This run uses the ASAP7 PDK with modified .lib files. The gates' delay, capacitance and power values were changed, so the results differ from those of the original ASAP7. The other PDK files (.lef, .gds, wire RC) are unchanged.

**src/rtl/sprite_pkg.sv**
```systemverilog
// rtl/sprite_pkg.sv - shared widths, per-sprite state record and scheduler states
package sprite_pkg;

  localparam int COORD_W      = 12;
  localparam int SPRITE_IDX_W = 3;

  typedef struct packed {
    logic [COORD_W-1:0] pos_x;
    logic [COORD_W-1:0] pos_y;
    logic               dir_x;
    logic               dir_y;
  } sprite_state_t;

  typedef enum logic {
    IDLE   = 1'b0,
    UPDATE = 1'b1
  } sched_state_t;

endpackage

```
**src/rtl/sprite_step.sv**
```systemverilog
// rtl/sprite_step.sv - one-axis step/bounce: move one pixel, then pick next direction from the old position
module sprite_step
  import sprite_pkg::*;
(
  input  logic [COORD_W-1:0] pos,
  input  logic               dir,
  input  logic [COORD_W-1:0] max_pos,
  input  logic [COORD_W-1:0] min_pos,
  output logic [COORD_W-1:0] pos_next,
  output logic               dir_next
);

  always_comb begin
    pos_next = dir ? (pos + 12'd1) : (pos - 12'd1);
    dir_next = dir;
    if (pos > max_pos) begin
      dir_next = 1'b0;
    end else if (pos < min_pos) begin
      dir_next = 1'b1;
    end
  end

endmodule

```
**src/rtl/sprite_scheduler.sv**
```systemverilog
// rtl/sprite_scheduler.sv - frame-synchronous sprite register file, shared step datapath and overlay hit test
// Optional overlap detector compiled in with SPRITE_COLLISION_EN.
module sprite_scheduler
  import sprite_pkg::*;
#(
  parameter int N_SPRITES = 4,
  parameter int MAX_X     = 500,
  parameter int MAX_Y     = 493,
  parameter int MIN_POS   = 10,
  parameter int BOX_SIZE  = 32,
  parameter int FRAME_DIV = 1
) (
  input  logic        clk,
  input  logic        rst,
  input  logic [11:0] x,
  input  logic [11:0] y,
  input  logic        frame_start,
  input  logic        cfg_we,
  input  logic [2:0]  cfg_idx,
  input  logic [11:0] cfg_x,
  input  logic [11:0] cfg_y,
  input  logic [1:0]  cfg_dir,
  output logic        cfg_ready,
  output logic        busy,
  output logic        update_done,
  output logic        hit,
  output logic [2:0]  hit_id
`ifdef SPRITE_COLLISION_EN
  ,
  output logic        collision
`endif
);

  localparam logic [SPRITE_IDX_W-1:0] LAST_IDX = SPRITE_IDX_W'(N_SPRITES - 1);
  localparam logic [SPRITE_IDX_W:0]   N_LIMIT  = (SPRITE_IDX_W + 1)'(N_SPRITES);
  localparam logic [7:0]              DIV_LAST = 8'(FRAME_DIV - 1);
  localparam logic [COORD_W:0]        BOX_W    = (COORD_W + 1)'(BOX_SIZE);
  localparam logic [COORD_W-1:0]      MAX_X_C  = COORD_W'(MAX_X);
  localparam logic [COORD_W-1:0]      MAX_Y_C  = COORD_W'(MAX_Y);
  localparam logic [COORD_W-1:0]      MIN_C    = COORD_W'(MIN_POS);

  sched_state_t             state_q, state_d;
  logic [SPRITE_IDX_W-1:0]  idx_q, idx_d;
  logic [7:0]               frame_cnt_q, frame_cnt_d;
  sprite_state_t            sprites_q [N_SPRITES];
  sprite_state_t            sprites_d [N_SPRITES];
  logic                     hit_q, hit_d;
  logic [SPRITE_IDX_W-1:0]  hit_id_q, hit_id_d;

  sprite_state_t            cur;
  logic [COORD_W-1:0]       nx, ny;
  logic                     ndx, ndy;
  logic                     cfg_accept;
  logic [N_SPRITES-1:0]     hit_vec;

  function automatic sprite_state_t reset_sprite(int i);
    sprite_state_t s;
    s.pos_x = COORD_W'(MIN_POS + 2 * BOX_SIZE * i);
    s.pos_y = COORD_W'(MIN_POS);
    s.dir_x = 1'b1;
    s.dir_y = 1'b1;
    return s;
  endfunction

  always_comb begin
    cur = '0;
    for (int i = 0; i < N_SPRITES; i++) begin
      if (idx_q == SPRITE_IDX_W'(i)) cur = sprites_q[i];
    end
  end

  sprite_step u_step_x (
    .pos      (cur.pos_x),
    .dir      (cur.dir_x),
    .max_pos  (MAX_X_C),
    .min_pos  (MIN_C),
    .pos_next (nx),
    .dir_next (ndx)
  );

  sprite_step u_step_y (
    .pos      (cur.pos_y),
    .dir      (cur.dir_y),
    .max_pos  (MAX_Y_C),
    .min_pos  (MIN_C),
    .pos_next (ny),
    .dir_next (ndy)
  );

  always_comb begin
    state_d     = state_q;
    idx_d       = idx_q;
    frame_cnt_d = frame_cnt_q;
    sprites_d   = sprites_q;
    cfg_ready   = (state_q == IDLE);
    busy        = (state_q == UPDATE);
    update_done = 1'b0;
    cfg_accept  = cfg_we && cfg_ready && ({1'b0, cfg_idx} < N_LIMIT);
    case (state_q)
      IDLE: begin
        // A write coinciding with frame_start lands first, so UPDATE steps the new values.
        if (cfg_accept) begin
          for (int i = 0; i < N_SPRITES; i++) begin
            if (cfg_idx == SPRITE_IDX_W'(i)) begin
              sprites_d[i] = '{pos_x: cfg_x, pos_y: cfg_y, dir_x: cfg_dir[0], dir_y: cfg_dir[1]};
            end
          end
        end
        if (frame_start) begin
          if (frame_cnt_q == DIV_LAST) begin
            frame_cnt_d = '0;
            idx_d       = '0;
            state_d     = UPDATE;
          end else begin
            frame_cnt_d = frame_cnt_q + 8'd1;
          end
        end
      end
      UPDATE: begin
        for (int i = 0; i < N_SPRITES; i++) begin
          if (idx_q == SPRITE_IDX_W'(i)) begin
            sprites_d[i] = '{pos_x: nx, pos_y: ny, dir_x: ndx, dir_y: ndy};
          end
        end
        idx_d = idx_q + 1'b1;
        if (idx_q == LAST_IDX) begin
          idx_d       = '0;
          state_d     = IDLE;
          update_done = !rst;
        end
      end
      default: state_d = IDLE;
    endcase
  end

  always_comb begin
    hit_vec  = '0;
    hit_d    = 1'b0;
    hit_id_d = '0;
    // 13-bit compares keep pos+BOX_SIZE from wrapping near the top of the coordinate range.
    for (int i = 0; i < N_SPRITES; i++) begin
      hit_vec[i] = ({1'b0, x} > {1'b0, sprites_q[i].pos_x}) &&
                   ({1'b0, x} < ({1'b0, sprites_q[i].pos_x} + BOX_W)) &&
                   ({1'b0, y} > {1'b0, sprites_q[i].pos_y}) &&
                   ({1'b0, y} < ({1'b0, sprites_q[i].pos_y} + BOX_W));
    end
    for (int i = N_SPRITES - 1; i >= 0; i--) begin
      if (hit_vec[i]) begin
        hit_d    = 1'b1;
        hit_id_d = SPRITE_IDX_W'(i);
      end
    end
  end

  always_ff @(posedge clk) begin
    if (rst) begin
      state_q     <= IDLE;
      idx_q       <= '0;
      frame_cnt_q <= '0;
      hit_q       <= 1'b0;
      hit_id_q    <= '0;
      for (int i = 0; i < N_SPRITES; i++) sprites_q[i] <= reset_sprite(i);
    end else begin
      state_q     <= state_d;
      idx_q       <= idx_d;
      frame_cnt_q <= frame_cnt_d;
      hit_q       <= hit_d;
      hit_id_q    <= hit_id_d;
      sprites_q   <= sprites_d;
    end
  end

  assign hit    = hit_q;
  assign hit_id = hit_id_q;

`ifdef SPRITE_COLLISION_EN
  logic collision_q, collision_d;
  logic overlap;

  // Clearing x&(x-1) leaves a nonzero result exactly when two or more sprites hit.
  always_comb begin
    overlap     = (hit_vec & (hit_vec - {{(N_SPRITES-1){1'b0}}, 1'b1})) != '0;
    collision_d = overlap | (collision_q & ~update_done);
  end

  always_ff @(posedge clk) begin
    if (rst) collision_q <= 1'b0;
    else     collision_q <= collision_d;
  end

  assign collision = collision_q;
`endif

endmodule

```
**config.mk**
```make
export PLATFORM = asap7
export DESIGN_NAME = sprite_scheduler
export DESIGN_NICKNAME = d
export VERILOG_FILES = /design/src/rtl/sprite_pkg.sv /design/src/rtl/sprite_step.sv /design/src/rtl/sprite_scheduler.sv
export SDC_FILE = /design/constraint.sdc
export NUM_CORES = 1
export LEC_CHECK = 0
export BC_NLDM_LIB_FILES = /design/modified/asap7sc7p5t_AO_RVT_FF_nldm_211120.lib /design/modified/asap7sc7p5t_INVBUF_RVT_FF_nldm_220122.lib /design/modified/asap7sc7p5t_OA_RVT_FF_nldm_211120.lib /design/modified/asap7sc7p5t_SIMPLE_RVT_FF_nldm_211120.lib /design/modified/asap7sc7p5t_SEQ_RVT_FF_nldm_220123.lib
export BUFFER_PORTS_ARGS = -buffer_cell BUFx2_ASAP7_75t_R
export CAP_MARGIN = 20
export CORE_MARGIN = 0.5
export CORE_UTILIZATION = 60
export CORNER = BC
export DETAILED_ROUTE_END_ITERATION = 10
export PLACE_DENSITY = 0.84
export SLEW_MARGIN = 20
export SYNTH_ARGS = -nofsm -noshare
export SYNTH_HDL_FRONTEND = slang
export SYNTH_SLANG_ARGS = --single-unit
```
**constraint.sdc**
```tcl
# times in ps, capacitances in fF
create_clock -name clk -period 590 [get_ports clk]
set_clock_uncertainty 15 [all_clocks]
set_input_delay 29.5 -clock clk [delete_from_list [all_inputs] [get_ports clk]]
set_output_delay 29.5 -clock clk [all_outputs]
set_load 1 [all_outputs]
```
**asap7_excerpts/config.mk**
```make
# Excerpt of asap7/config.mk
# The design's config.mk overrides what is set with ?=.
export DONT_USE_CELLS          = *x1p*_ASAP7* *xp*_ASAP7*
export DONT_USE_CELLS          += SDF* ICG*
export IO_PLACER_H             ?= M4
export IO_PLACER_V             ?= M5
export MIN_ROUTING_LAYER       ?= M2
export MIN_CLK_ROUTING_LAYER   ?= M4
export MAX_ROUTING_LAYER       ?= M7
```
**asap7_excerpts/tech.lef**
```lef
# Excerpt of asap7/lef/asap7_tech_1x_201209.lef
LAYER M1
  TYPE ROUTING ;
  DIRECTION VERTICAL ;
  PITCH 0.036 ;
  WIDTH 0.018 ;
END M1
LAYER M2
  TYPE ROUTING ;
  DIRECTION HORIZONTAL ;
  WIDTH 0.018 ;
  PITCH 0.045 0.036 ;
END M2
LAYER M3
  TYPE ROUTING ;
  DIRECTION VERTICAL ;
  PITCH 0.036 ;
  WIDTH 0.018 ;
END M3
LAYER M4
  TYPE ROUTING ;
  DIRECTION HORIZONTAL ;
  PITCH 0.048 ;
  WIDTH 0.024 ;
END M4
LAYER M5
  TYPE ROUTING ;
  DIRECTION VERTICAL ;
  PITCH 0.048 ;
  WIDTH 0.024 ;
END M5
LAYER M6
  TYPE ROUTING ;
  DIRECTION HORIZONTAL ;
  PITCH 0.064 ;
  WIDTH 0.032 ;
END M6
LAYER M7
  TYPE ROUTING ;
  DIRECTION VERTICAL ;
  PITCH 0.064 ;
  WIDTH 0.032 ;
  TYPE ROUTING ;
  DIRECTION VERTICAL ;
END M7
# Excerpt of asap7/lef/asap7sc7p5t_28_R_1x_220121a.lef
SITE asap7sc7p5t
  CLASS CORE ;
  SIZE 0.054 BY 0.270 ;
END asap7sc7p5t
```
**asap7_excerpts/setRC.tcl**
```tcl
# Excerpt of asap7/setRC.tcl
# Resistance in kohm and capacitance in fF, per um of wire. Final timing uses extracted values instead.
set_layer_rc -layer M2 -resistance 4.62311E-02 -capacitance 1.84542E-01
set_layer_rc -layer M3 -resistance 3.63251E-02 -capacitance 1.53955E-01
set_layer_rc -layer M4 -resistance 2.03083E-02 -capacitance 1.89434E-01
set_layer_rc -layer M5 -resistance 1.93005E-02 -capacitance 1.71593E-01
set_layer_rc -layer M6 -resistance 1.18619E-02 -capacitance 1.76146E-01
set_layer_rc -layer M7 -resistance 1.25311E-02 -capacitance 1.47030E-01
set_wire_rc -signal -resistance 3.23151E-02 -capacitance 1.73323E-01
set_wire_rc -clock -resistance 5.13971E-02 -capacitance 1.44549E-01
```
**asap7_excerpts/modified/cells.lib**
```liberty
/* Modified .lib (not the original ASAP7 values) */
/* An excerpt, not the whole library; the values are the modified ones that the flow read. It holds,
   for a selection of cell families, the type with the most instances after synthesis of run 1. It
   also covers part of the worst setup path after synthesis of run 1. Delay tables are given for
   some arcs of that path, cut to the rows and columns near its slews and loads. Of an arc's
   conditions, only those that set its delay on the path are kept. Further tables are examples, with
   their first few index points only. Units and nominal conditions, the same in each file, are given
   once. Other cells, attributes and tables are omitted. */
/* /design/modified/asap7sc7p5t_AO_RVT_FF_nldm_211120.lib (modified) */
library (asap7sc7p5t_AO_RVT_FF_nldm_211120) {
  delay_model : table_lookup;
  capacitive_load_unit (1,ff);
  leakage_power_unit : "1pW";
  time_unit : "1ps";
  voltage_unit : "1V";
  nom_voltage : 0.77;
  lu_table_template (delay_template_7x7_x1) {
    variable_1 : input_net_transition;
    variable_2 : total_output_net_capacitance;
  }
  cell (AO21x1_ASAP7_75t_R) {
    area : 0.08748;
    leakage_power () {
      value : 187.815;
    }
    pin (Y) {
      direction : output;
      function : "(A1 * A2) + (B)";
      timing () {
        related_pin : "B";
        timing_sense : positive_unate;
        timing_type : combinational;
        when : "(!A1 * A2)";
        cell_fall (delay_template_7x7_x1) {
          index_1 ("5, 10, 20, 40");
          index_2 ("0.72, 1.44");
          values ( \
            "15.5853, 17.8557", \
            "16.7447, 19.0168", \
            "18.9169, 21.2115", \
            "22.2711, 24.6534" \
          );
        }
      }
    }
    pin (A1) {
      direction : input;
      capacitance : 0.533207;
      rise_capacitance : 0.533207;
      fall_capacitance : 0.525973;
    }
    pin (A2) {
      direction : input;
      capacitance : 0.545389;
      rise_capacitance : 0.545389;
      fall_capacitance : 0.545241;
    }
    pin (B) {
      direction : input;
      capacitance : 0.545638;
      rise_capacitance : 0.539063;
      fall_capacitance : 0.545638;
    }
  }
}
/* /design/modified/asap7sc7p5t_INVBUF_RVT_FF_nldm_220122.lib (modified) */
library (asap7sc7p5t_INVBUF_RVT_FF_nldm_211120) {
  lu_table_template (delay_template_7x7_x1) {
    variable_1 : input_net_transition;
    variable_2 : total_output_net_capacitance;
  }
  power_lut_template (power_template_7x7_x1) {
    variable_1 : input_transition_time;
    variable_2 : total_output_net_capacitance;
  }
  cell (BUFx2_ASAP7_75t_R) {
    area : 0.0729;
    leakage_power () {
      value : 138.296;
    }
    pin (Y) {
      direction : output;
      function : "A";
      internal_power () {
        related_pin : "A";
        rise_power (power_template_7x7_x1) {
          index_1 ("5, 10");
          index_2 ("1.44, 2.88, 5.76");
          values ( \
            "0.364997, 0.381654, 0.399333", \
            "0.354072, 0.368576, 0.385406" \
          );
        }
      }
    }
    pin (A) {
      direction : input;
      capacitance : 0.461634;
      rise_capacitance : 0.461634;
      fall_capacitance : 0.461365;
    }
  }
  cell (BUFx4f_ASAP7_75t_R) {
    area : 0.11664;
    pin (Y) {
      direction : output;
      function : "A";
      timing () {
        related_pin : "A";
        timing_sense : positive_unate;
        timing_type : combinational;
        cell_fall (delay_template_7x7_x1) {
          index_1 ("10, 20, 40");
          index_2 ("5.76, 11.52, 23.04");
          values ( \
            "22.876, 28.0376, 37.5921", \
            "27.0087, 32.1909, 41.6895", \
            "33.4614, 38.7985, 48.4975" \
          );
        }
      }
    }
    pin (A) {
      direction : input;
      capacitance : 0.87196;
      rise_capacitance : 0.87196;
      fall_capacitance : 0.871512;
    }
  }
  cell (INVx1_ASAP7_75t_R) {
    area : 0.04374;
    leakage_power () {
      value : 49.5766;
    }
    pin (Y) {
      direction : output;
      function : "!A";
      timing () {
        related_pin : "A";
        timing_sense : negative_unate;
        timing_type : combinational;
        cell_rise (delay_template_7x7_x1) {
          index_1 ("5, 10, 20, 40, 80");
          index_2 ("1.44, 2.88, 5.76");
          values ( \
            "6.39499, 9.84474, 16.6489", \
            "7.89517, 11.3294, 18.169", \
            "10.3991, 14.4669, 21.3101", \
            "13.8476, 19.2966, 27.5477", \
            "18.7112, 25.9749, 37.083" \
          );
        }
      }
    }
    pin (A) {
      direction : input;
      capacitance : 0.642693;
      rise_capacitance : 0.642657;
      fall_capacitance : 0.642693;
    }
  }
}
/* /design/modified/asap7sc7p5t_OA_RVT_FF_nldm_211120.lib (modified) */
library (asap7sc7p5t_OA_RVT_FF_nldm_211120) {
  lu_table_template (delay_template_7x7_x1) {
    variable_1 : input_net_transition;
    variable_2 : total_output_net_capacitance;
  }
  cell (OA211x2_ASAP7_75t_R) {
    area : 0.11664;
    leakage_power () {
      value : 225.233;
    }
    pin (Y) {
      direction : output;
      function : "(A1 * B * C) + (A2 * B * C)";
    }
    pin (A1) {
      direction : input;
      capacitance : 0.627753;
      rise_capacitance : 0.622501;
      fall_capacitance : 0.627753;
    }
    pin (A2) {
      direction : input;
      capacitance : 0.661686;
      rise_capacitance : 0.661278;
      fall_capacitance : 0.661686;
    }
    pin (B) {
      direction : input;
      capacitance : 0.50694;
      rise_capacitance : 0.50694;
      fall_capacitance : 0.499138;
    }
    pin (C) {
      direction : input;
      capacitance : 0.518823;
      rise_capacitance : 0.518823;
      fall_capacitance : 0.509405;
    }
  }
  cell (OA21x2_ASAP7_75t_R) {
    area : 0.10206;
    pin (Y) {
      direction : output;
      function : "(A1 * B) + (A2 * B)";
      timing () {
        related_pin : "A2";
        timing_sense : positive_unate;
        timing_type : combinational;
        cell_fall (delay_template_7x7_x1) {
          index_1 ("5, 10, 20");
          index_2 ("1.44, 2.88, 5.76");
          values ( \
            "22.1269, 25.3823, 30.7842", \
            "23.9571, 27.1457, 32.5428", \
            "27.887, 31.091, 36.4758" \
          );
        }
      }
    }
    pin (A1) {
      direction : input;
      capacitance : 0.717294;
      rise_capacitance : 0.707739;
      fall_capacitance : 0.717294;
    }
    pin (A2) {
      direction : input;
      capacitance : 0.752248;
      rise_capacitance : 0.752248;
      fall_capacitance : 0.752168;
    }
    pin (B) {
      direction : input;
      capacitance : 0.738132;
      rise_capacitance : 0.738132;
      fall_capacitance : 0.729932;
    }
  }
}
/* /design/modified/asap7sc7p5t_SIMPLE_RVT_FF_nldm_211120.lib (modified) */
library (asap7sc7p5t_SIMPLE_RVT_FF_nldm_250407) {
  lu_table_template (delay_template_7x7) {
    variable_1 : input_net_transition;
    variable_2 : total_output_net_capacitance;
  }
  power_lut_template (power_template_7x7) {
    variable_1 : input_transition_time;
    variable_2 : total_output_net_capacitance;
  }
  cell (AND2x2_ASAP7_75t_R) {
    area : 0.08748;
    cell_leakage_power : 242.182;
    leakage_power () {
      value : 242.182;
    }
    pin (Y) {
      direction : output;
      function : "(A * B)";
      timing () {
        related_pin : "B";
        timing_sense : positive_unate;
        timing_type : combinational;
        cell_fall (delay_template_7x7) {
          index_1 ("10, 20");
          index_2 ("2.88, 5.76");
          values ( \
            "14.6082, 17.7438", \
            "17.2181, 20.3675" \
          );
        }
      }
    }
    pin (A) {
      direction : input;
      capacitance : 0.62208;
      rise_capacitance : 0.62208;
      fall_capacitance : 0.60966;
    }
    pin (B) {
      direction : input;
      capacitance : 0.634712;
      rise_capacitance : 0.633753;
      fall_capacitance : 0.634712;
    }
  }
  cell (FAx1_ASAP7_75t_R) {
    area : 0.20412;
    pin (CON) {
      direction : output;
      function : "(!A * !B) + (!A * !CI) + (!B * !CI)";
      timing () {
        related_pin : "CI";
        timing_sense : negative_unate;
        timing_type : combinational;
        when : "(A * !B)";
        cell_fall (delay_template_7x7) {
          index_1 ("5, 10");
          index_2 ("2.88, 5.76");
          values ( \
            "18.3805, 29.1967", \
            "19.7616, 30.6004" \
          );
        }
      }
    }
    pin (SN) {
      direction : output;
      function : "(A * B * !CI) + (A * !B * CI) + (!A * B * CI) + (!A * !B * !CI)";
    }
    pin (A) {
      direction : input;
      capacitance : 1.87982;
      rise_capacitance : 1.87982;
      fall_capacitance : 1.87809;
    }
    pin (B) {
      direction : input;
      capacitance : 2.06262;
      rise_capacitance : 2.05961;
      fall_capacitance : 2.06262;
    }
    pin (CI) {
      direction : input;
      capacitance : 1.51919;
      rise_capacitance : 1.51712;
      fall_capacitance : 1.51919;
    }
  }
  cell (MAJx2_ASAP7_75t_R) {
    area : 0.13122;
    cell_leakage_power : 267.414;
    leakage_power () {
      value : 267.414;
    }
    pin (Y) {
      direction : output;
      function : "(A * B) + (A * C) + (B * C)";
    }
    pin (A) {
      direction : input;
      capacitance : 0.607282;
      rise_capacitance : 0.607282;
      fall_capacitance : 0.607;
    }
    pin (B) {
      direction : input;
      capacitance : 1.15064;
      rise_capacitance : 1.14048;
      fall_capacitance : 1.15064;
    }
    pin (C) {
      direction : input;
      capacitance : 0.990895;
      rise_capacitance : 0.988549;
      fall_capacitance : 0.990895;
    }
  }
  cell (NAND2x1_ASAP7_75t_R) {
    area : 0.08748;
    cell_leakage_power : 163.571;
    leakage_power () {
      value : 163.571;
    }
    pin (Y) {
      direction : output;
      function : "(!A) + (!B)";
      timing () {
        related_pin : "A";
        timing_sense : negative_unate;
        timing_type : combinational;
        cell_rise (delay_template_7x7) {
          index_1 ("5, 10");
          index_2 ("0.72, 1.44, 2.88");
          values ( \
            "10.6243, 13.3674, 18.6995", \
            "12.8698, 15.6292, 20.9977" \
          );
        }
      }
    }
    pin (A) {
      direction : input;
      capacitance : 0.949502;
      rise_capacitance : 0.949502;
      fall_capacitance : 0.919873;
    }
    pin (B) {
      direction : input;
      capacitance : 0.950884;
      rise_capacitance : 0.949467;
      fall_capacitance : 0.950884;
    }
  }
  cell (NOR2x1_ASAP7_75t_R) {
    area : 0.08748;
    cell_leakage_power : 75.2316;
    leakage_power () {
      value : 75.2316;
    }
    pin (Y) {
      direction : output;
      function : "(!A * !B)";
      timing () {
        related_pin : "A";
        timing_sense : negative_unate;
        timing_type : combinational;
        cell_rise (delay_template_7x7) {
          index_1 ("5, 10, 20");
          index_2 ("0.72, 1.44, 2.88");
          values ( \
            "7.75681, 9.91643, 14.1404", \
            "9.1501, 11.3786, 15.6237", \
            "10.9451, 13.6021, 18.3191" \
          );
        }
      }
    }
    pin (A) {
      direction : input;
      capacitance : 0.893341;
      rise_capacitance : 0.863255;
      fall_capacitance : 0.893341;
    }
    pin (B) {
      direction : input;
      capacitance : 0.905436;
      rise_capacitance : 0.905436;
      fall_capacitance : 0.903829;
    }
  }
  cell (OR2x2_ASAP7_75t_R) {
    area : 0.08748;
    cell_leakage_power : 181.558;
    leakage_power () {
      value : 181.558;
    }
    pin (Y) {
      direction : output;
      function : "(A) + (B)";
      timing () {
        related_pin : "A";
        timing_sense : positive_unate;
        timing_type : combinational;
        cell_rise (delay_template_7x7) {
          index_1 ("5, 10");
          index_2 ("1.44, 2.88");
          values ( \
            "16.5691, 19.3012", \
            "18.3795, 21.1046" \
          );
        }
      }
    }
    pin (A) {
      direction : input;
      capacitance : 0.488001;
      rise_capacitance : 0.477284;
      fall_capacitance : 0.488001;
    }
    pin (B) {
      direction : input;
      capacitance : 0.486236;
      rise_capacitance : 0.486236;
      fall_capacitance : 0.48575;
    }
  }
  cell (TIELOx1_ASAP7_75t_R) {
    area : 0.04374;
    cell_leakage_power : 2.18012;
    leakage_power () {
      value : 2.18012;
    }
    pin (L) {
      direction : output;
      function : "0";
    }
  }
  cell (XNOR2x2_ASAP7_75t_R) {
    area : 0.16038;
    pin (Y) {
      direction : output;
      function : "(A * B) + (!A * !B)";
      timing () {
        related_pin : "B";
        timing_sense : negative_unate;
        timing_type : combinational;
        when : "!A";
        cell_fall (delay_template_7x7) {
          index_1 ("10, 20, 40");
          index_2 ("1.44, 2.88");
          values ( \
            "31.9425, 35.1536", \
            "34.3113, 37.524", \
            "37.5885, 40.7717" \
          );
        }
      }
    }
    pin (A) {
      direction : input;
      capacitance : 1.04977;
      rise_capacitance : 1.04356;
      fall_capacitance : 1.04977;
    }
    pin (B) {
      direction : input;
      capacitance : 0.98391;
      rise_capacitance : 0.98391;
      fall_capacitance : 0.89067;
    }
  }
  cell (XOR2x2_ASAP7_75t_R) {
    area : 0.16038;
    cell_leakage_power : 334.366;
    leakage_power () {
      value : 334.366;
    }
    pin (Y) {
      direction : output;
      function : "(A * !B) + (!A * B)";
      internal_power () {
        related_pin : "B";
        rise_power (power_template_7x7) {
          index_1 ("5, 10");
          index_2 ("1.44, 2.88");
          values ( \
            "1.98218, 2.00288", \
            "1.96341, 1.98829" \
          );
        }
      }
    }
    pin (A) {
      direction : input;
      capacitance : 0.965951;
      rise_capacitance : 0.891157;
      fall_capacitance : 0.965951;
    }
    pin (B) {
      direction : input;
      capacitance : 1.04929;
      rise_capacitance : 1.04929;
      fall_capacitance : 1.04294;
    }
  }
}
/* /design/modified/asap7sc7p5t_SEQ_RVT_FF_nldm_220123.lib (modified) */
library (asap7sc7p5t_SEQ_RVT_FF_nldm_220123) {
  lu_table_template (delay_template_7x7) {
    variable_1 : input_net_transition;
    variable_2 : total_output_net_capacitance;
  }
  power_lut_template (passive_power_template_7x1) {
    variable_1 : input_transition_time;
  }
  cell (DFFHQNx1_ASAP7_75t_R) {
    area : 0.2916;
    leakage_power () {
      value : 239.61;
    }
    pin (QN) {
      direction : output;
      function : "IQN";
      timing () {
        related_pin : "CLK";
        timing_sense : non_unate;
        timing_type : rising_edge;
        cell_rise (delay_template_7x7) {
          index_1 ("5, 10");
          index_2 ("0.72, 1.44");
          values ( \
            "30.0419, 33.0067", \
            "31.4417, 34.3712" \
          );
        }
      }
    }
    pin (CLK) {
      direction : input;
      capacitance : 0.579431;
      rise_capacitance : 0.574368;
      fall_capacitance : 0.579431;
      internal_power () {
        when : "(!D * !QN)";
        fall_power (passive_power_template_7x1) {
          index_1 ("5, 10");
          values ( \
            "0.70804, 0.702325" \
          );
        }
      }
    }
    pin (D) {
      direction : input;
      capacitance : 0.689698;
      rise_capacitance : 0.689698;
      fall_capacitance : 0.687374;
    }
    ff (IQN,IQNN) {
      clocked_on : "CLK";
      next_state : "!D";
    }
  }
}
```
(results with the modified .lib)
### Word level (Yosys, flattened, before mapping)

Index checks and enable logic that the tools add are counted.

* register bits: 120
* input port bits: 57
* logic and storage cells: 141

* bitwise gates (word level): 1
* reductions and logical operators: 27
* mux-type cells: 38
* add/sub/neg operators: 14
* magnitude comparators: 21
* equal/unequal tests: 17

Operator list (count)
* $mux W26: 12
* $pmux W104 S2: 1
* $add A12 B6 Y13 const B: 8
* $lt A12 B13 Y1: 8
* $mux W104: 1
* $gt A12 B12 Y1: 8
* $add A12 B1 Y12 const B: 2
* $gt A12 B9 Y1 const B: 2
* $lt A12 B4 Y1 const B: 2
* $mux W12: 2
* $sub A12 B1 Y12 const B: 2
* $ne A2 B1 Y1 const B: 10
* $logic_and A1 B1 Y1: 14
* $mux W1: 14
* $eq A3 B2 Y1 const B: 4
* $reduce_and A3 Y1: 4
* $mux W3: 3
* $add A8 B1 Y8 const B: 1
* $logic_not A8 Y1: 1
* $mux W8: 1
* $eq A3 B1 Y1 const B: 2
* $logic_not A3 Y1: 2
* $pmux W3 S2: 1
* $mux W2: 2
* 10 further kinds: 11

### Depth between registers and ports, before layout

Gate-level depths: netlist of run 1.

* depth after elaboration: 10
* mapped depth: 17
* gate-level depth less buffers: 13

### Modules after synthesis

A second synthesis of run 1 with hierarchy kept.

* cell total of the unflattened synthesis: 1670
* area total of the unflattened synthesis: 193.360 sq um

By module, submodules not included
* sprite_scheduler: instances 1, area each 163.646 sq um, cells an instance 1396
* sprite_step: instances 2, area each 14.857 sq um, cells an instance 137

### Least setup slack after synthesis of run 1

Ideal clock, no wire load.

* path kind: register to register
* start: register idx_q[0]
* end: register sprites_q[23] (netlist name)
* slack: 172.8 ps
* arrival time: 393.8 ps
* clock period less this slack: 417.2 ps
* cell stages (with the launch flop): 18
* cells stage by stage: DFFHQNx1 BUFx6f INVx3 BUFx4f OA211x2 AO21x1 BUFx3 AND2x2 BUFx4f MAJx2 INVx1 FAx1 INVx1 AND5x1 AO22x1 XNOR2x2 OA21x2 AO22x1

* word-level cells in the longest chain between the ends: 9

Ends and longest elaborated chain
* from (decl): RTL line sprite_scheduler.sv:43 `logic [SPRITE_IDX_W-1:0] idx_q, idx_d;`
* from (signal assigned): RTL line sprite_scheduler.sv:165 `idx_q <= idx_d;`
* $logic_not A3 Y1: RTL line sprite_scheduler.sv:68 `if (idx_q == SPRITE_IDX_W'(i)) cur = sprites_q[i];`
* $mux W26 (4 in a row): RTL line sprite_scheduler.sv:68
* $sub A12 B1 Y12 / $add A12 B1 Y12 (equally long branches): RTL line sprite_step.sv:14 `pos_next = dir ? (pos + 12'd1) : (pos - 12'd1);`
* $mux W12: RTL line sprite_step.sv:14
* $mux W26: RTL line sprite_scheduler.sv:121 `if (idx_q == SPRITE_IDX_W'(i)) begin`
* $pmux W104 S2: RTL line sprite_scheduler.sv:99 `case (state_q)`
* to (signal assigned): RTL line sprite_scheduler.sv:169 `sprites_q <= sprites_d;`
* to (decl): RTL line sprite_scheduler.sv:45 `sprite_state_t sprites_q [N_SPRITES];`

Several ways; a longest one is shown, not always the timed one. The select of a mux whose other input is x is not followed.
A chain may end at the register's enable or synchronous reset.

### Worst setup path after layout of run 1

* start: register idx_q[1]
* end: register sprites_q[37] (netlist name)

Same word-level chain as after synthesis.

### Use of the excerpt's cells after synthesis of run 1

Cells by type
* BUFx2: count 153, area of all instances 11.154 sq um
* AO21x1: count 125, area of all instances 10.935 sq um
* DFFHQNx1: count 119, area of all instances 34.700 sq um
* INVx1: count 103, area of all instances 4.505 sq um
* NAND2x1: count 102, area of all instances 8.923 sq um
* AND2x2: count 94, area of all instances 8.223 sq um
* XOR2x2: count 75, area of all instances 12.028 sq um
* OA211x2: count 71, area of all instances 8.281 sq um
* OR2x2: count 71, area of all instances 6.211 sq um
* OA21x2: count 64, area of all instances 6.532 sq um
* NOR2x1: count 63, area of all instances 5.511 sq um
* XNOR2x2: count 35, area of all instances 5.613 sq um
* MAJx2: count 33, area of all instances 4.330 sq um
* BUFx4f: count 4, area of all instances 0.467 sq um
* FAx1: count 2, area of all instances 0.408 sq um
* TIELOx1: count 1, area of all instances 0.044 sq um
* types not in the excerpt (34): count 463, area of all instances 57.649 sq um
* all cells: count 1578, area of all instances 185.516 sq um

### Cell delays on the worst setup path before layout of run 1

Ideal clock, no wire load.

* path kind: register to register
* launch clock arrival: 0.0 ps

Arcs
* DFFHQNx1: timing arc CLK -> QN, edges rise -> rise, input transition 0.0 ps, fanout 1, load capacitance 1.07 fF, cell delay 30.1 ps
* BUFx6f: timing arc A -> Y, edges rise -> rise, input transition 13.3 ps, fanout 6, load capacitance 6.81 fF, cell delay 21.7 ps
* INVx3: timing arc A -> Y, edges rise -> fall, input transition 14.1 ps, fanout 5, load capacitance 4.99 fF, cell delay 8.4 ps
* BUFx4f: timing arc A -> Y, edges fall -> fall, input transition 10.4 ps, fanout 10, load capacitance 7.10 fF, cell delay 24.2 ps
* OA211x2: timing arc C -> Y, edges fall -> fall, input transition 16.6 ps, fanout 2, load capacitance 1.97 fF, cell delay 41.8 ps
* AO21x1: timing arc B -> Y, edges fall -> fall, input transition 16.5 ps, fanout 1, load capacitance 0.55 fF, cell delay 17.6 ps
* BUFx3: timing arc A -> Y, edges fall -> fall, input transition 7.2 ps, fanout 8, load capacitance 5.27 fF, cell delay 22.9 ps
* AND2x2: timing arc B -> Y, edges fall -> fall, input transition 16.4 ps, fanout 5, load capacitance 4.32 fF, cell delay 17.9 ps
* BUFx4f: timing arc A -> Y, edges fall -> fall, input transition 12.0 ps, fanout 10, load capacitance 8.24 fF, cell delay 25.9 ps
* MAJx2: timing arc A -> Y, edges fall -> fall, input transition 18.6 ps, fanout 1, load capacitance 0.64 fF, cell delay 19.7 ps
* INVx1: timing arc A -> Y, edges fall -> rise, input transition 6.4 ps, fanout 1, load capacitance 1.52 fF, cell delay 7.0 ps
* FAx1: timing arc CI -> CON, edges rise -> fall, input transition 9.9 ps, fanout 5, load capacitance 3.48 fF, cell delay 22.0 ps
* INVx1: timing arc A -> Y, edges fall -> rise, input transition 40.7 ps, fanout 3, load capacitance 1.90 fF, cell delay 15.7 ps
* AND5x1: timing arc A -> Y, edges rise -> rise, input transition 19.2 ps, fanout 3, load capacitance 1.86 fF, cell delay 25.7 ps
* AO22x1: timing arc B1 -> Y, edges rise -> rise, input transition 15.9 ps, fanout 1, load capacitance 0.98 fF, cell delay 18.6 ps
* XNOR2x2: timing arc B -> Y, edges rise -> fall, input transition 10.9 ps, fanout 1, load capacitance 0.75 fF, cell delay 30.6 ps
* OA21x2: timing arc A2 -> Y, edges fall -> fall, input transition 9.1 ps, fanout 4, load capacitance 1.43 fF, cell delay 23.6 ps
* AO22x1: timing arc A1 -> Y, edges fall -> fall, input transition 11.1 ps, fanout 1, load capacitance 0.69 fF, cell delay 20.4 ps

* arrival time: 393.8 ps
* data required time: 566.6 ps
* slack: 172.8 ps

(results with the modified .lib)
==> results.sh, run 1 <==
export IMPL_initial_core_util_pct=61.4
export IMPL_avgViaCountPerCell=9.18
export IMPL_grt_busiest_layer="M2"
export IMPL_multi_input_comb_area_um2=133
export IMPL_reg2regPathDepth=9
export IMPL_grt_total_usage_pct=16.0
export IMPL_p_int_mw=0.926
export IMPL_slowest_stage="DFFHQNx1"
export IMPL_holdPathEnd="sprites_q[90]$_SDFFE_PP0P_"
export IMPL_max_clock_path_buffers=2
export IMPL_path_class="flip-flop to flip-flop"
export IMPL_dp_hpwl_mm=3.44
export IMPL_rows=64
export IMPL_place_ws_ps=130
export IMPL_wl_per_cell_um=2.76
export IMPL_worstSetupEndpointType="flip-flop"
export IMPL_max_stage_delay_ps=81
export IMPL_min_path_type="input port to flip-flop"
export IMPL_gp_congestion=0.646
export IMPL_required_ps=645
export IMPL_worstPathArrival_ps=528
export IMPL_first_pass_iters=4
export IMPL_clock_sinks=119
export IMPL_die_x_um=18.6
export IMPL_post_route_period_util_pct=80.2
export IMPL_dieArea_um2=345
export IMPL_finalSetupViolations=0
export IMPL_status="complete, no violations"
export IMPL_min_from="cfg_y[10]"
export IMPL_ys_async_sr_fraction_pct=0
export IMPL_hold_path_depth=5
export IMPL_m4_usage_pct=4.57
export IMPL_synthFlopType="DFFHQNx1"
export IMPL_grt_overflow=0
export IMPL_routed_wl_mm=4.64
export IMPL_cts_reportedPaths_clkPinSlew_ps=17
export IMPL_grt_pass1_vias=13400
export IMPL_synth_cell_types=50
export IMPL_peakVddDrop_mv=3.18
export IMPL_syn_to_final_growth_pct=2.15
export IMPL_layout_commonest_cell="AO21x1"
export IMPL_post_route_cell_area_um2=190
export IMPL_synth_warnings=1
export IMPL_maxSlewHeadroom_pct=43.1
export IMPL_r2r_end="sprites_q[37]$_SDFFE_PP0P_"
export IMPL_grt_m2_usage_pct=37.4
export IMPL_htreeDepth=4
export IMPL_tightest_slew_ps=182
export IMPL_final_layout_size_suffix_gt1_share_pct=42.1
export IMPL_clk_latency_ps=84
export IMPL_antennaDiodeCount=0
export IMPL_drv_slew=0
export IMPL_pwr_share_clk_pct=32.5
export IMPL_power_density_mw_per_mm2=6940
export IMPL_grt_max_degree=55
export IMPL_dieHeight_um=18.6
export IMPL_coreArea_um2=302
export IMPL_layout_common_cells="125 x AO21x1, 119 x DFFHQNx1, 105 x BUFx2"
export IMPL_nets=1601
export IMPL_netlist_instances=1578
export IMPL_p_sw_share_pct=29.6
export IMPL_final_util_pct=62.7
export IMPL_m3_usage_pct=32.2
export IMPL_fmax_ghz=2.11
export IMPL_drtIter0Drc=488
export IMPL_fill_cells=1521
export IMPL_min_period_ps=473
export IMPL_combPwrFrac_pct=40.5
export IMPL_drc=0
export IMPL_rrSetupSlack_ps=117
export IMPL_synth_cell_area_um2=186
export IMPL_numCtsBuffers=17
export IMPL_start_kind="flip-flop"
export IMPL_r2r_start="idx_q[1]$_SDFFE_PP0P_"
export IMPL_worstPathCellList="INVx1 > OA211x2 > OR3x1 > INVx1 > XNOR2x2 > AND2x2 > OA211x2 > OR3x1 > OAI21x1"
export IMPL_cts_tree="done"
export IMPL_regArea_um2=34.7
export IMPL_p_leak_nw=257
export IMPL_cp_max_fo=24
export IMPL_finalSetupTns_ps=0
export IMPL_p_switching_mw=0.390
export IMPL_ys_seq_area_share_pct=18.7
export IMPL_mappedNetlistNets=1637
export IMPL_grt_pass1_wl_mm=6.95
export IMPL_avgSynthCellArea_um2=0.118
export IMPL_num_vias=15400
export IMPL_ys_ff_latch=119
export IMPL_cts_root_buf="BUFx4"
export IMPL_p_seq_share_pct=27.0
export IMPL_hold_viol_final=0
export IMPL_fin_ws_ps=117
export IMPL_io_pins=64
export IMPL_place_area_um2=182
export IMPL_rsz0062_at_grt="false"
export IMPL_antenna_left=0
export IMPL_max_cap_violations=0
export IMPL_portBuffers=62
## cell families after synthesis
logic type / after synthesis / synth area share (%)
DFF: 119 / 18.7
other: 1 / 0.0236
and+or+nand+nor: 529 / 26.2
xor gates and xnor gates: 112 / 9.70
adders and majority gates: 35 / 2.55
AOI/OAI and AO/OA: 504 / 33.0
buffers and inverters: 278 / 9.80
## cells in the mapped netlist, types with 26 or more instances
| cell | n | area, um2 |
|---|---|---|
| AND2x2 | 94 | 8.22 |
| MAJx2 | 33 | 4.33 |
| BUFx2 | 153 | 11.2 |
| AO22x1 | 34 | 4.46 |
| OA21x2 | 64 | 6.53 |
| XNOR2x2 | 35 | 5.61 |
| OAI21x1 | 41 | 4.78 |
| DFFHQNx1 | 119 | 34.7 |
| AND3x1 | 48 | 4.20 |
| AND4x1 | 29 | 2.96 |
| OR3x1 | 52 | 4.55 |
| INVx1 | 103 | 4.51 |
| NOR2x1 | 63 | 5.51 |
| NAND2x1 | 102 | 8.92 |
| AO21x1 | 125 | 10.9 |
| OR4x1 | 29 | 2.96 |
| OA211x2 | 71 | 8.28 |
| XOR2x2 | 75 | 12.0 |
| AO32x1 | 26 | 3.03 |
| OR2x2 | 71 | 6.21 |
## worst max path at each step
stage	start	endpoint
final	idx_q[1]$_SDFFE_PP0P_	sprites_q[37]$_SDFFE_PP0P_
after global routing	idx_q[1]$_SDFFE_PP0P_	sprites_q[63]$_SDFFE_PP0P_
after CTS	idx_q[1]$_SDFFE_PP0P_	sprites_q[37]$_SDFFE_PP0P_
after detailed placement	idx_q[2]$_SDFFE_PP0P_	sprites_q[77]$_SDFFE_PP0P_
after global placement	idx_q[2]$_SDFFE_PP0P_	sprites_q[77]$_SDFFE_PP0P_
after floorplan	idx_q[0]$_SDFFE_PP0P_	sprites_q[23]$_SDFFE_PP0P_
## cell type report
class / count / share of cell area (%)
well taps: 128 / 1.97
repair buffers: 118 / 4.85
inverters: 105 / 2.45
flip-flops and latches: 119 / 18.3
clock buffers: 17 / 1.78
tie cells: 1 / 0.0231
clock inverters: 14 / 0.654
multi-input cells: 1180 / 70.0
## sequential cells by signal, indices dropped and copies added, names as in the netlist
signal / cells
hit: 1
busy: 1
hit_id: 2
sprites_q: 104
frame_cnt_q: 8
idx_q: 3
## critical path, delay by kind of cell, from the launching register on
family | cells | cell delay [ps]
simple gates | 3 | 107
buf+inv | 2 | 102
compound gates | 3 | 97
flops | 1 | 81
xor+xnor | 1 | 45
## what timing repair did
item / 4_1_cts / 5_1_grt
hold buffers: 41 / 2
setup buffers: 0 / 0
endpoints found under the hold margin: 104 / 1
gates resized for setup: 0 / 0
endpoints found under the setup margin: 0 / 0
## through the flow
step | std cells | power, mW | hold slack [ps]
floorplan | 1578 | 0.856 | 28.7
global placement | 1605 | 0.875 | 29.7
detailed placement | 1607 | 0.880 | 30.8
CTS | 1679 | 1.31 | 0.647
global route | 1682 | 1.34 | 0.316
finish | 1682 | 1.32 | 2.51
## routing by layer
layer	routed length (um)	part of all wire [%]	vias to the layer above
M1	-	-	5612
M2	1570	34	8253
M3	2240	48	1431
M4	684	15	138
M5	127	2.7	11
M6	9	0.19	2
M7	1	0.022	-
## power groups by stage
stage	Sequential, mW	Combinational [mW]	Clock, mW
6_report	0.355	0.533	0.428
5_1_grt	0.355	0.545	0.437
4_1_cts	0.354	0.525	0.427
3_5_place_dp	0.364	0.516	0
3_3_place_gp	0.364	0.511	0
2_1_floorplan	0.339	0.517	0
Note: power is estimated with default switching activity, not from simulation.
==> run 2, diff against run 1 <==
- clock period: 590 -> 490 ps (I/O delays scaled with it)
(results with the modified .lib)
==> run 2 against run 1 <==
Design area up 1.1%. Sequential share of layout area down 0.19 points. Clock power up 29%.
==> results.sh, run 2 (synthesis gave the netlist of run 1 again) <==
export IMPL_syn_to_final_growth_pct=3.25
export IMPL_fill_cells=1493
export IMPL_crit_cells=11
export IMPL_place_ws_ps=54.3
export IMPL_cts_root_buf="BUFx4"
export IMPL_status="complete, no violations"
export IMPL_die_x_um=18.6
export IMPL_drv_slew=0
export IMPL_grt_pass1_vias=13600
export IMPL_rows=64
export IMPL_finalSetupViolations=0
export IMPL_maxSlewHeadroom_pct=47.3
export IMPL_p_int_mw=1.14
export IMPL_drtIter0Drc=471
export IMPL_max_stage_delay_ps=62
export IMPL_cts_tree="done"
export IMPL_worstPathArrival_ps=511
export IMPL_routed_wl_mm=4.61
export IMPL_rsz0062_at_grt="false"
export IMPL_cp_endpoint="sprites_q[49]$_SDFFE_PP0P_"
export IMPL_r2r_end="sprites_q[49]$_SDFFE_PP0P_"
export IMPL_final_util_pct=63.4
export IMPL_p_seq_share_pct=26.4
export IMPL_grt_total_usage_pct=16.0
export IMPL_layout_commonest_cell="AO21x1"
export IMPL_clock_sinks=119
export IMPL_critPathLaunch="idx_q[0]$_SDFFE_PP0P_"
export IMPL_reg2regPathDepth=11
export IMPL_grt_overflow=0
export IMPL_htreeDepth=4
export IMPL_wl_per_cell_um=2.71
export IMPL_start_kind="flip-flop"
export IMPL_largest_register="sprites_q"
export IMPL_rrSetupSlack_ps=44
export IMPL_max_clock_path_buffers=2
export IMPL_required_ps=555
export IMPL_fmax_ghz=2.24
export IMPL_numCtsBuffers=17
export IMPL_p_switching_mw=0.483
export IMPL_cts_reportedPaths_clkPinSlew_ps=17
export IMPL_tightest_slew_ps=169
export IMPL_largest_register_ffs=104
export IMPL_nets=1617
export IMPL_cts_setup_buffers=0
export IMPL_first_pass_iters=4
export IMPL_clk_latency_ps=85
export IMPL_path_class="flip-flop to flip-flop"
export IMPL_p_leak_nw=259
export IMPL_grt_max_degree=55
export IMPL_num_vias=15400
export IMPL_finalSetupTns_ps=0
export IMPL_dp_hpwl_mm=3.42
export IMPL_power_density_mw_per_mm2=8470
export IMPL_cp_max_fo=21
export IMPL_cp_buffers_inverters=3
export IMPL_slowest_stage="DFFHQNx1"
export IMPL_avgViaCountPerCell=9.05
export IMPL_p_sw_share_pct=29.8
export IMPL_peakVddDrop_mv=4.47
export IMPL_min_from="cfg_dir[1]"
export IMPL_fin_ws_ps=44.0
export IMPL_worstSetupEndpointType="flip-flop"
export IMPL_coreArea_um2=302
export IMPL_max_cap_violations=0
export IMPL_initial_core_util_pct=61.4
export IMPL_r2r_start="idx_q[0]$_SDFFE_PP0P_"
export IMPL_grt_pass1_wl_mm=7.01
export IMPL_portBuffers=62
export IMPL_antennaDiodeCount=0
export IMPL_combPwrFrac_pct=39.6
export IMPL_gp_congestion=0.630
export IMPL_layout_common_cells="125 x AO21x1, 119 x DFFHQNx1, 117 x BUFx2"
export IMPL_final_layout_size_suffix_gt1_share_pct=42.8
export IMPL_pwr_share_clk_pct=34.0
export IMPL_path_delay_family="compound AO/OA/AOI/OAI gates"
export IMPL_finalPower_mw=1.62
export IMPL_worstPathCellList="BUFx3 > AND3x1 > AOI221x1 > INVx1 > FAx1 > INVx1 > AND5x1 > AO22x1 > XNOR2x2 > OA21x2 > AO22x1"
export IMPL_dieArea_um2=345
export IMPL_top_regs="sprites_q (104), frame_cnt_q (8), idx_q (3)"
export IMPL_antenna_left=0
export IMPL_dieHeight_um=18.6
export IMPL_whs_ps=3.10
export IMPL_post_route_period_util_pct=91.0
export IMPL_io_pins=64
export IMPL_hold_viol_final=0
export IMPL_min_path_type="input port to flip-flop"
export IMPL_min_period_ps=446
export IMPL_drc=0
## run 2: cell types whose count changed in the layout (fill, tap and decap cells not counted), sizes merged
cell | before | now
INV | 119 | 116
BUF | 135 | 153
CKINVDC | 0 | 2
## run 2: timing repair
action	in CTS	in global routing
endpoints found under the hold margin	113	0
gates resized for setup	0	0
hold buffers	55	0
## run 2: area by class of cell
cell class	instances	area, um2	area share (%)
sequential	119	34.7	18.1
clock inverter	13	1.81	0.944
tie	1	0.0437	0.0228
clock buffer	19	3.60	1.88
inverter	105	4.64	2.42
timing repair buffer	134	10.4	5.44
tap	128	3.73	1.95
multi-input combinational	1180	133	69.2
## run 2: through the flow
| stage | instance area (um2) | std cells |
|---|---|---|
| 3_5_place_dp | 182 | 1612 |
| 6_report | 192 | 1699 |
| 2_1_floorplan | 186 | 1578 |
| 5_1_grt | 192 | 1699 |
| 3_3_place_gp | 182 | 1610 |
| 4_1_cts | 192 | 1699 |
## run 2: power groups by stage
stage	Sequential [mW]	Clock, mW	Combinational [mW]
final	0.428	0.552	0.642
after detailed placement	0.439	0	0.620
after global routing	0.429	0.562	0.657
after floorplan	0.408	0	0.622
after CTS	0.427	0.550	0.635
after global placement	0.439	0	0.614
## run 2: worst min path at each step
stage / endpoint / slack, ps / cells after the start
after CTS: sprites_q[26]$_SDFFE_PP1P_ / 0.6 / 6
after global placement: frame_cnt_q[1]$_SDFFE_PP0P_ / 30 / 2
after floorplan: sprites_q[62]$_SDFFE_PP0P_ / 25 / 2
final: sprites_q[52]$_SDFFE_PP1P_ / 3 / 6
after global routing: sprites_q[22]$_SDFFE_PP0P_ / 2 / 5
after detailed placement: frame_cnt_q[5]$_SDFFE_PP0P_ / 31 / 2
## run 2: tightest hold or removal path, stage by stage
cell     delay (ps)
BUFx2            14
BUFx2            17
NAND2x1          11
OA31x2           23
AO21x1           14
NAND2x1           8
## run 2: metal layers
layer / routed length (um) / GRT usage (%)
M7: 0 / 0
M5: 94 / 2.94
M4: 649 / 4.32
M3: 2300 / 33.1
M6: 1 / 0
M2: 1560 / 37.2
==> run 3, diff against run 2 <==
- ABC_AREA: unset -> 1
(results with the modified .lib)
==> run 3 against run 2 <==
Synthesized area fell by 0.20%. Core utilization is 1.2 points higher. Synthesized cell count grew 12%. Design area up 1.8%. Routed wire length is 9.7% lower. Flip-flop and latch count stayed put.
==> results.sh, run 3 <==
export IMPL_status="complete, no violations"
export IMPL_peakVddDrop_mv=3.26
export IMPL_cts_hold_buf=69
export IMPL_yosys_top_cells_count="389 x INVx1, 184 x NOR2x1, 159 x AOI21x1, 151 x OA21x2, 119 x DFFHQNx1"
export IMPL_routedLengthm2_mm=1.44
export IMPL_start_kind="flip-flop"
export IMPL_place_area_um2=186
export IMPL_required_ps=544
export IMPL_grt_overflow=0
export IMPL_finalSetupViolations=0
export IMPL_syn_to_final_growth_pct=5.34
export IMPL_final_layout_size_suffix_gt1_share_pct=31.5
export IMPL_power_density_mw_per_mm2=8860
export IMPL_dieHeight_um=18.6
export IMPL_synth_area_leaders="DFFHQNx1 19%, AOI21x1 10%, INVx1 9.2%, NOR2x1 8.7%, OA21x2 8.3%"
export IMPL_nets=1884
export IMPL_synth_cell_types=44
export IMPL_synth_warnings=1
export IMPL_cp_max_fo=20
export IMPL_layout_common_cells="388 x INVx1, 184 x NOR2x1, 159 x AOI21x1"
export IMPL_maxSlewHeadroom_pct=44.1
export IMPL_yosys_area_top_type="DFFHQNx1"
export IMPL_max_clock_path_buffers=2
export IMPL_p_switching_mw=0.560
export IMPL_tightest_slew_ps=179
export IMPL_drc=0
export IMPL_p_leak_nw=261
export IMPL_avgSynthCellArea_um2=0.105
export IMPL_max_cap_violations=0
export IMPL_route_m3_wl_mm=2.08
export IMPL_cts_tree="done"
export IMPL_grt_total_usage_pct=14.9
export IMPL_finalSetupTns_ps=0
export IMPL_worstSetupEndpointType="flip-flop"
export IMPL_cts_root_buf="BUFx4"
export IMPL_coreArea_um2=302
export IMPL_num_vias=14600
export IMPL_htreeDepth=4
export IMPL_portBuffers=62
export IMPL_ys_seq_area_share_pct=18.7
export IMPL_synth_top_area_share_pct=18.7
export IMPL_grt_pass1_wl_mm=6.50
export IMPL_first_pass_iters=4
export IMPL_layout_commonest_cell="INVx1"
export IMPL_rows=64
export IMPL_largest_register="sprites_q"
export IMPL_grt_max_degree=54
export IMPL_initial_core_util_pct=61.2
export IMPL_numCtsBuffers=17
export IMPL_largest_register_ffs=104
export IMPL_rrSetupSlack_ps=92
export IMPL_netlist_instances=1764
export IMPL_io_pins=64
export IMPL_worstPathArrival_ps=452
export IMPL_p_int_mw=1.17
export IMPL_wl_m4_um=562
export IMPL_dieArea_um2=345
export IMPL_ys_ff_latch=119
export IMPL_clk_latency_ps=84
export IMPL_hold_viol_final=0
export IMPL_final_util_pct=64.5
export IMPL_ys_async_sr_fraction_pct=0
export IMPL_p_sw_share_pct=32.4
export IMPL_drtIter0Drc=309
export IMPL_dp_hpwl_mm=3.21
export IMPL_antenna_left=0
export IMPL_wl_per_cell_um=2.12
export IMPL_avgViaCountPerCell=7.47
export IMPL_cts_setup_buffers=0
export IMPL_post_route_cell_area_um2=195
export IMPL_post_route_period_util_pct=81.2
export IMPL_grt_pass1_vias=13300
export IMPL_gp_congestion=0.625
export IMPL_cts_resized=0
export IMPL_antennaDiodeCount=0
export IMPL_drv_slew=0
export IMPL_cts_reportedPaths_clkPinSlew_ps=16
export IMPL_combPwrFrac_pct=47.4
export IMPL_mappedNetlistNets=1823
export IMPL_rsz0062_at_grt="false"
export IMPL_pwr_share_clk_pct=28.5
export IMPL_min_period_ps=398
export IMPL_synthFlopType="DFFHQNx1"
export IMPL_fill_cells=1530
export IMPL_top_regs="sprites_q (104), frame_cnt_q (8), idx_q (3)"
export IMPL_fmax_ghz=2.51
export IMPL_path_class="flip-flop to flip-flop"
export IMPL_synth_most_common_cell="INVx1"
export IMPL_min_path_type="input port to flip-flop"
export IMPL_die_x_um=18.6
export IMPL_synth_cell_area_um2=185
export IMPL_clock_sinks=119
export IMPL_p_seq_share_pct=24.1
export IMPL_routed_wl_mm=4.16
run 3: cell types whose count changed in the layout (fill, tap and decap cells not counted), sizes merged, moves of 48 or more:
cell | before | now
AND3 | 48 | 109
AO21 | 125 | 40
AOI21 | 25 | 159
AOI22 | 3 | 71
INV | 116 | 403
NOR2 | 63 | 191
OA21 | 64 | 151
OA211 | 71 | 11
OR2 | 71 | 0
OR3 | 52 | 4
run 3: logic make-up (layout without fill, tap and decap cells):
kind of cell	after synthesis	in the layout	synth area share, %
AO/OA/AOI/OAI	494	494	31.1
XOR/XNOR	83	83	7.24
adder cells (fa/ha/maj)	21	21	1.57
buffers and inverters	498	567	14.3
flip-flops	119	119	18.7
other	1	1	0.0236
AND/OR/NAND/NOR	548	548	27.1
run 3: worst paths after layout:
path                                    from                         end  depth (start not counted)
hold / removal                      cfg_y[0]  sprites_q[54]$_SDFFE_PP0P_                          5
setup / recovery       idx_q[1]$_SDFFE_PP0P_  sprites_q[11]$_SDFFE_PP0P_                         13
hold reg to reg   sprites_q[29]$_SDFFE_PP1P_  sprites_q[29]$_SDFFE_PP1P_                          1
setup reg to reg       idx_q[1]$_SDFFE_PP0P_  sprites_q[11]$_SDFFE_PP0P_                         13
run 3: per-stage QoR:
step           std cells  setup WS [ps]  total power [mW]  hold slack, ps
2_1_floorplan       1764            173              1.17            20.9
3_3_place_gp        1865            110              1.21            22.6
3_5_place_dp        1865            103              1.22            23.3
4_1_cts             1961            101              1.72           0.546
5_1_grt             1961           80.7              1.77         0.00499
6_report            1961           92.3              1.73            1.52
run 3: metal layers:
metal / share of wire, % / GRT usage [%] / vias up
M7: 0 / 0 / -
M6: 0 / 0 / 0
M5: 1.9 / 2.52 / 0
M4: 13 / 3.74 / 104
M3: 50 / 30.9 / 1017
M2: 35 / 34.7 / 7769
M1: - / - / 5753
run 3: final cells by class:
| type | instances | area, um2 | share of cell area, % |
|---|---|---|---|
| multi-input combinational | 1146 | 124 | 63.6 |
| clock buffer | 18 | 3.48 | 1.79 |
| sequential | 119 | 34.7 | 17.8 |
| timing repair buffer | 146 | 11.1 | 5.69 |
| inverter | 394 | 17.4 | 8.90 |
| clock inverter | 9 | 0.612 | 0.314 |
| tie | 1 | 0.0437 | 0.0224 |
| tap | 128 | 3.73 | 1.91 |
run 3: power by group through the flow:
stage / clock (mW) / combinational, mW / sequential, mW
floorplan: 0 / 0.750 / 0.419
global placement: 0 / 0.785 / 0.428
detailed placement: 0 / 0.792 / 0.429
CTS: 0.491 / 0.812 / 0.416
global route: 0.505 / 0.843 / 0.418
finish: 0.493 / 0.819 / 0.416
run 3: worst max-delay path, cell delays in order, from the launching register on:
cell and delay [ps]:
DFFHQNx1 67, NOR2x2 48, AND3x1 25, NOR2x2 12
NAND2x2 50, XOR2x2 59, AND2x2 15, AO21x1 15
AOI21x1 10, NOR2x1 11, INVx1 7, AOI21x1 10
INVx1 16, AOI21x1 12
